<file path="src/rtl/vad_frame_packer.sv">
// Ping-pong frame packer: assembles FEAT_NUM-word frames from a serial stream and hands them to `top`.
// Optional macro VAD_PACK_DROP_EN: never backpressure; overwrite the oldest unread frame instead.
module vad_frame_packer #(
    parameter int FEAT_NUM = 20,
    parameter int DATA_W   = 16
) (
    input  logic                         clk,
    input  logic                         rst_n,
    input  logic                         s_valid,
    input  logic [DATA_W-1:0]            s_data,
    output logic                         s_ready,
    input  logic                         frame_req,
    output logic                         read_en,
    output logic [FEAT_NUM*DATA_W-1:0]   frame_data,
    output logic [7:0]                   drop_cnt
);

    localparam int IDX_W = (FEAT_NUM > 1) ? $clog2(FEAT_NUM) : 1;

    typedef enum logic [1:0] {
        IDLE,
        DELIVER,
        HOLD
    } state_t;

    state_t                 state, state_nxt;
    logic [1:0]             full, full_nxt;
    logic                   wr_sel;
    logic                   rd_sel;
    logic                   hold_cnt;
    logic [IDX_W-1:0]       wr_idx;
    logic [DATA_W-1:0]      mem [2][FEAT_NUM];

    logic                   accept;
    logic                   fill_done;
    logic                   deliver;
    logic                   drop;
    logic                   readable;

    assign accept    = s_valid && s_ready;
    assign fill_done = accept && (wr_idx == IDX_W'(FEAT_NUM - 1));
    assign deliver   = (state == DELIVER);

`ifdef VAD_PACK_DROP_EN
    function automatic logic [7:0] sat_inc(input logic [7:0] v);
        return (v == 8'hFF) ? v : v + 8'd1;
    endfunction

    logic [7:0] drop_q;

    assign s_ready  = 1'b1;
    // A buffer being freed by DELIVER this cycle is not an overwrite.
    assign drop     = accept && (wr_idx == '0) && full[wr_sel] && !(deliver && (rd_sel == wr_sel));
    assign drop_cnt = drop_q;

    always_ff @(posedge clk or negedge rst_n) begin
        if (!rst_n) begin
            drop_q <= 8'd0;
        end else if (drop) begin
            drop_q <= sat_inc(drop_q);
        end
    end
`else
    assign s_ready  = !full[wr_sel];
    assign drop     = 1'b0;
    assign drop_cnt = 8'd0;
`endif

    // In overwrite mode the oldest buffer may be the one currently being refilled.
    assign readable = full[rd_sel] && !((rd_sel == wr_sel) && (wr_idx != '0));

    always_comb begin
        full_nxt = full;
        if (deliver) begin
            full_nxt[rd_sel] = 1'b0;
        end
        if (fill_done) begin
            full_nxt[wr_sel] = 1'b1;
        end
    end

    always_comb begin
        state_nxt = state;
        unique case (state)
            IDLE:    if (frame_req && readable) state_nxt = DELIVER;
            DELIVER: state_nxt = HOLD;
            HOLD:    if (!frame_req || hold_cnt) state_nxt = IDLE;
            default: state_nxt = IDLE;
        endcase
    end

    always_ff @(posedge clk or negedge rst_n) begin
        if (!rst_n) begin
            state      <= IDLE;
            full       <= 2'b00;
            wr_sel     <= 1'b0;
            rd_sel     <= 1'b0;
            wr_idx     <= '0;
            hold_cnt   <= 1'b0;
            read_en    <= 1'b0;
            frame_data <= '0;
        end else begin
            state    <= state_nxt;
            full     <= full_nxt;
            hold_cnt <= (state == HOLD);
            read_en  <= deliver;
            rd_sel   <= rd_sel ^ deliver ^ drop;
            if (accept) begin
                if (fill_done) begin
                    wr_idx <= '0;
                    wr_sel <= !wr_sel;
                end else begin
                    wr_idx <= wr_idx + IDX_W'(1);
                end
            end
            if (deliver) begin
                for (int k = 0; k < FEAT_NUM; k++) begin
                    frame_data[k*DATA_W +: DATA_W] <= mem[rd_sel][k];
                end
            end
        end
    end

    // Frame storage carries no reset; the full flags say what is valid.
    always_ff @(posedge clk) begin
        if (accept) begin
            mem[wr_sel][wr_idx] <= s_data;
        end
    end

endmodule

</file>
<file path="config.mk">
export PLATFORM = ihp-sg13g2
export DESIGN_NAME = vad_frame_packer
export DESIGN_NICKNAME = d
export VERILOG_FILES = /design/src/rtl/vad_frame_packer.sv
export SDC_FILE = /design/constraint.sdc
export NUM_CORES = 1
export LEC_CHECK = 0
export BUFFER_PORTS_ARGS = -buffer_cell sg13g2_buf_4
export CAP_MARGIN = 15
export CELL_PAD_IN_SITES_DETAIL_PLACEMENT = 0
export CELL_PAD_IN_SITES_GLOBAL_PLACEMENT = 1
export CORE_MARGIN = 20
export CORE_UTILIZATION = 35
export CTS_CLUSTER_DIAMETER = 60
export CTS_CLUSTER_SIZE = 4
export DETAILED_ROUTE_END_ITERATION = 6
export PLACE_DENSITY = 0.71
export SETUP_SLACK_MARGIN = 0.15
export SKIP_LAST_GASP = 1
export SLEW_MARGIN = 15
export SYNTH_ARGS = -nofsm -noshare
export SYNTH_HDL_FRONTEND = slang
export SYNTH_SLANG_ARGS = --single-unit
</file>
<file path="constraint.sdc">
create_clock -name clk -period 2.1 [get_ports clk]
set_input_delay 0.105 -clock clk [delete_from_list [all_inputs] [get_ports clk]]
set_output_delay 0.105 -clock clk [all_outputs]
set_load 0.01 [all_outputs]
</file>
==> metrics, run 1 <==
Metal4 wire len 1.140 mm; endpoints failing setup 0; most common cell in the netlist dfrbpq_1; combinational fraction of design power 0.155; Pleak 7796 nW; share of layout cells above drive strength 1 0.1568; status complete, but fails checks; total power draw 79.91 mW; Post-Syn Instances 3,333; GR Util Metal2 0.1831; Std-Cell Rows 121; first-pass GRT wire length 230.8 mm; failing checks fanout limit; Max Clk Rate 554.6 MHz; Chip Height 502.2 microns; Cell variety after synth 31; GP Congestion 0.5047; worst skew pair latency 420 ps; Buffers on Ports 341; warnings from Yosys 1; switching power 16.52 mW; Critical Path End Type register; CP Max Fanout 8; leading area contributor after synthesis dfrbpq_1; TritonRoute pass-1 iters 4; pin count of the biggest net entering global routing 17; drt wl/cell 32.22 microns; Post-DP HPWL 119.1 mm; Crit Path Category register to register; Seq/Total Area, Yosys 0.6375; synthesized area per cell 22.43 sq um; antenna-violating nets left 0; WP data arrival 2100 ps; Layout area overhead 34.97%; H-tree levels 6; DIE WIDTH 502.2 microns; min Tclk post-route 1803 ps; Slew headroom 0.7604; clk sinks 973; ranking of synthesized cells by area dfrbpq_1 64%, mux2_1 16%, o21ai_1 4.0%; Layout fillers 11.50k; Final WS setup 297.0 ps; final-report hold violation count 0; synthesized area 74,770 sq um; placed insts 4,533; Hold Slack 164.9 ps; Max-Cap Viols 0; GR Util Metal4 0.0009335; max-fanout violation count 1; initial core utilization 0.3540; Worst VDD drop 0.008635 V; grt ovf 0; Final Cycle Share 0.8586; GR Util Metal3 0.1396; P_int 63.39 mW; Metal3 routed WL 74.89 mm; Post-Layout Cell Count 4,903; vias per inst 5.426; fin nets 4,905; Worst Max-Slew Pin Slew 600.9 ps; hold crit path type input pin to asynchronous set/reset pin; Pwr Density 791.9 nW/um^2; initial antenna violation count 0; Startpoint Class register; Max Slew Vio Count 0; CP required 2400 ps; Overall Global Routing Usage 0.07999; Setup Skew 11.00 ps; worst slack at placement 194.3 ps; vias in the first global route 29.43k; RSZ-0062 raised after global routing no; total CTS buffers 328; R2R Setup Slk 300 ps; # diodes 0; DRC 0; Die ar. 252,200 sq um; CTS Root Cell buf_16; Reg power frac 0.453; switching portion of total power 0.2067; total negative slack 0 ps; Clock power frac 0.393; placed inst area 85,220 sq um; number of top-level pins 350; top cells by count, synth 973 x dfrbpq_1, 640 x mux2_1, 332 x nand2_1, 327 x o21ai_1, 324 x nor2b_1; Metal2 WL 81.92 mm; CTS max path bufs 4; gr busiest metal Metal2; CTS tree built; tap cells 0; vias 26.60k; core area 211,200 sq um; Clock Pin Slew Worst Setup and Hold Paths 20 ps; WL final 158.0 mm; initial DRC count 926; post-route cell area 100,900 sq um; Util after Layout 0.4778; Synth Flop Type dfrbpq_1; Yosys reg bits 973; Synth top area share 0.6375
-- routing by layer --
metal   share of wire  vias to the layer above
Metal5              0                        -
Metal4         0.0072                        0
Metal3           0.47                       99
Metal2           0.52                    11852
Metal1              -                    14652
-- logic make-up (layout without fill, tap and decap cells) --
| kind of cell | after synthesis | after routing | synth area share |
|---|---|---|---|
| other cells | 2 | 648 | 0.0001941 |
| compound gates | 650 | 650 | 0.07896 |
| simple gates | 722 | 722 | 0.07967 |
| flops | 973 | 973 | 0.6375 |
| buf+inv | 340 | 1264 | 0.04715 |
| xor+xnor | 5 | 5 | 0.0009706 |
| mux | 641 | 641 | 0.1556 |
-- layout make-up --
| type | instances | area (sq um) | share of cell area |
|---|---|---|---|
| Clock buffer | 337 | 15290 | 0.1515 |
| Clock inverter | 11 | 67.13 | 0.0006652 |
| Inverter | 7 | 38.10 | 0.0003776 |
| Multi-Input combinational cell | 2018 | 23570 | 0.2335 |
| Sequential cell | 973 | 47670 | 0.4723 |
| Tie cell | 648 | 4703 | 0.04660 |
| Timing Repair Buffer | 909 | 9591 | 0.09504 |
-- sequential cells by signal, indices dropped and copies added (netlist names) --
signal      count
frame_data    320
rd_sel          1
state           2
read_en         1
mem           640
full            2
hold_cnt        1
wr_sel          1
wr_idx          5
-- path summary, 6_finish.rpt --
| path | start | to | cells past startpoint |
|---|---|---|---|
| min | rst_n | frame_data[142] | 2 |
| max | wr_sel | mem[1][272] | 6 |
| min in group clk | state[0] | hold_cnt | 1 |
| max in group asynchronous | rst_n | frame_data[114] | 4 |
| max reg2reg | wr_sel | mem[1][272] | 6 |
| min reg2reg | state[0] | hold_cnt | 1 |
-- cell usage in the layout, fill, tap and decap left out, types with 3 or more instances in the layout --
cell / n
xnor2_1: 4
nor2_1: 31
o21ai_1: 327
or2_1: 3
buf_1: 468
mux2_1: 640
nand2b_1: 8
nand3_1: 5
inv_2: 4
dlygate4sd3_1: 18
nor3_1: 6
tielo: 8
buf_16: 337
a21oi_1: 321
buf_2: 64
nand2_1: 332
tiehi: 640
or3_1: 5
buf_8: 12
dfrbpq_1: 973
inv_1: 14
buf_4: 347
nor2b_1: 324
-- power groups by stage --
stage | sequential, mW | clock (mW) | combinational, mW
3_5_place_dp | 36.4 | 0 | 12.5
4_1_cts | 36.3 | 31.5 | 12.7
6_report | 36.2 | 31.4 | 12.4
5_1_grt | 36.7 | 32.4 | 13.8
3_3_place_gp | 36.3 | 0 | 12.4
2_1_floorplan | 35.9 | 0 | 6.50
-- what timing repair did --
action | in CTS | in global routing
endpoints found under the setup margin | 0 | 71
hold endpoints to repair | 73 | 0
setup buffers | 0 | 4
gates resized for setup | 0 | 0
hold buffers | 18 | 0
-- worst max-delay path: stages (launching register included) --
cell      delay, ps
dfrbpq_1        240
mux2_2          230
buf_1           140
or3_1           300
nor2_1          380
buf_1           220
mux2_1          180
Power figures use the tool's default switching activity.
==> inputs of run 2 (changes only) <==
clock period = 2.2 ns   (was 2.1 ns; I/O delays follow)
==> run 2 against run 1 <==
Compared with the run above:
- critical path type unchanged
- the run still ends with fanout limit unresolved
- global-route usage about the same
- first-iteration DRC count decreased by 1.7%
- highest routed layer unchanged
- hold slack got worse by 51 ps
==> metrics, run 2 (synthesis gave the netlist of run 1 again) <==
Hold Slack 114.0 ps; Max-Cap Viols 0; CP required 2500 ps; endpoints failing setup 0; initial DRC count 910; core area 211,200 sq um; Pwr Density 757.4 nW/um^2; RSZ-0062 raised after global routing no; Largest regs mem x640, frame_data x320, wr_idx x5; Final WS setup 326.0 ps; CTS tree built; vias 26.71k; TritonRoute pass-1 iters 4; failing checks fanout limit; Setup Skew 10.57 ps; CP dominant cell by count buf_1; antenna-violating nets left 0; most frequent cells in the layout 973 x dfrbpq_1, 640 x mux2_1, 640 x tiehi; pin count of the biggest net entering global routing 17; Metal4 wire len 704 microns; Layout area overhead 34.77%; GP Congestion 0.5063; Post-DP HPWL 118.7 mm; drt wl/cell 32.54 microns; WP data arrival 2170 ps; Startpoint Class register; total CTS buffers 328; Metal3 routed WL 75.27 mm; min Tclk post-route 1874 ps; Final Cycle Share 0.8518; share of layout cells above drive strength 1 0.1581; Worst Max-Slew Pin Slew 525.8 ps; max-fanout violation count 1; commonest non-fill, non-tap cell in the layout dfrbpq_1; Std-Cell Rows 121; top sig layer Metal4; final-report hold violation count 0; WL final 158.6 mm; worst skew pair latency 420 ps; DRC 0; CP Max Fanout 8; Metal2 WL 82.67 mm; Crit path largest cell delay 300 ps; largest reg by FF count mem; Chip Height 502.2 microns; worst slack at placement 101.3 ps; Pleak 7794 nW; clk sinks 973; H-tree levels 6; Worst VDD drop 0.01220 V; total negative slack 0 ps; Layout fillers 11.53k; Critical Path End Type register; vias in the first global route 29.19k; initial antenna violation count 0; CTS Root Cell buf_16; initial core utilization 0.3540; grt ovf 0; Clock Pin Slew Worst Setup and Hold Paths 20 ps; CTS max path bufs 4; tap cells 0; status complete, but fails checks; Buffers on Ports 341; crit-path cells mux2_2, buf_1, or3_1, buf_1, nand2b_1, buf_2, mux2_1; Overall Global Routing Usage 0.08010; vias per inst 5.478; Max Clk Rate 533.6 MHz; first-pass GRT wire length 230.5 mm; number of top-level pins 350; Die ar. 252,200 sq um; Max Slew Vio Count 0; # diodes 0; slowest stage cell, crit path or3_1; fin nets 4,881; hold crit path type input pin to asynchronous set/reset pin; Slew headroom 0.7903; max reg flops 640; Crit Path Category register to register; DIE WIDTH 502.2 microns
[run 2: changes by cell type in the layout (fill, tap and decap cells not counted), sizes merged]
cell  before   now
buf     1228  1204
inv       18    15
[run 2: report_power, final]
group	total [mW]	switching, mW	internal, mW
Sequential	34.6	2.18	32.4
Clock	30.0	7.75	22.2
Combinational	11.8	5.89	5.93
[run 2: worst paths after layout]
path | startpoint | endpoint | slack, ps | cells after the start
max | wr_sel | mem[0][25] | 330 | 7
min in group clk | state[0] | hold_cnt | 250 | 1
min reg2reg | state[0] | hold_cnt | 250 | 1
min | rst_n | frame_data[304] | 110 | 2
max in group asynchronous | rst_n | frame_data[42] | 1510 | 5
max reg2reg | wr_sel | mem[0][25] | 330 | 7
[run 2: area by class of cell]
type / instances / area, sq um / area share
clock buffers: 337 / 15290 / 0.1517
clock inverters: 8 / 48.99 / 0.0004862
inverters: 7 / 38.10 / 0.0003781
multi-input cells: 2018 / 23580 / 0.2340
flip-flops and latches: 973 / 47670 / 0.4730
tie cells: 648 / 4703 / 0.04667
repair buffers: 885 / 9449 / 0.09377
[run 2: what timing repair did]
action,4_1_cts,5_1_grt
hold endpoints to repair,79,0
resized for setup,2,1
pin swaps,2,2
setup endpoints to repair,69,63
setup buffers,6,7
gates cloned,0,0
hold buffers,18,0
[run 2: per-layer routing]
layer | track usage | up-vias
Metal1 | - | 14584
Metal2 | 0.1845 | 12008
Metal3 | 0.1396 | 117
Metal4 | 0 | 0
Metal5 | 0 | -
[run 2: metrics by stage]
step / total power, mW / instance area [sq um] / instances / utilization
after global placement: 46.45 / 85000 / 4500 / 0.4024
after floorplan: 40.49 / 79460 / 3979 / -
after global routing: 79.13 / 100800 / 4876 / 0.4771
after detailed placement: 46.66 / 85000 / 4500 / 0.4024
final: 76.32 / 100800 / 4876 / 0.4771
after CTS: 76.76 / 100700 / 4869 / 0.4768
[run 2: worst max-delay path, delay by kind of cell, from the launching register on]
kind,cells,cell delay (ps)
simple gates,2,580
mux,2,390
flops,1,240
buf+inv,3,530
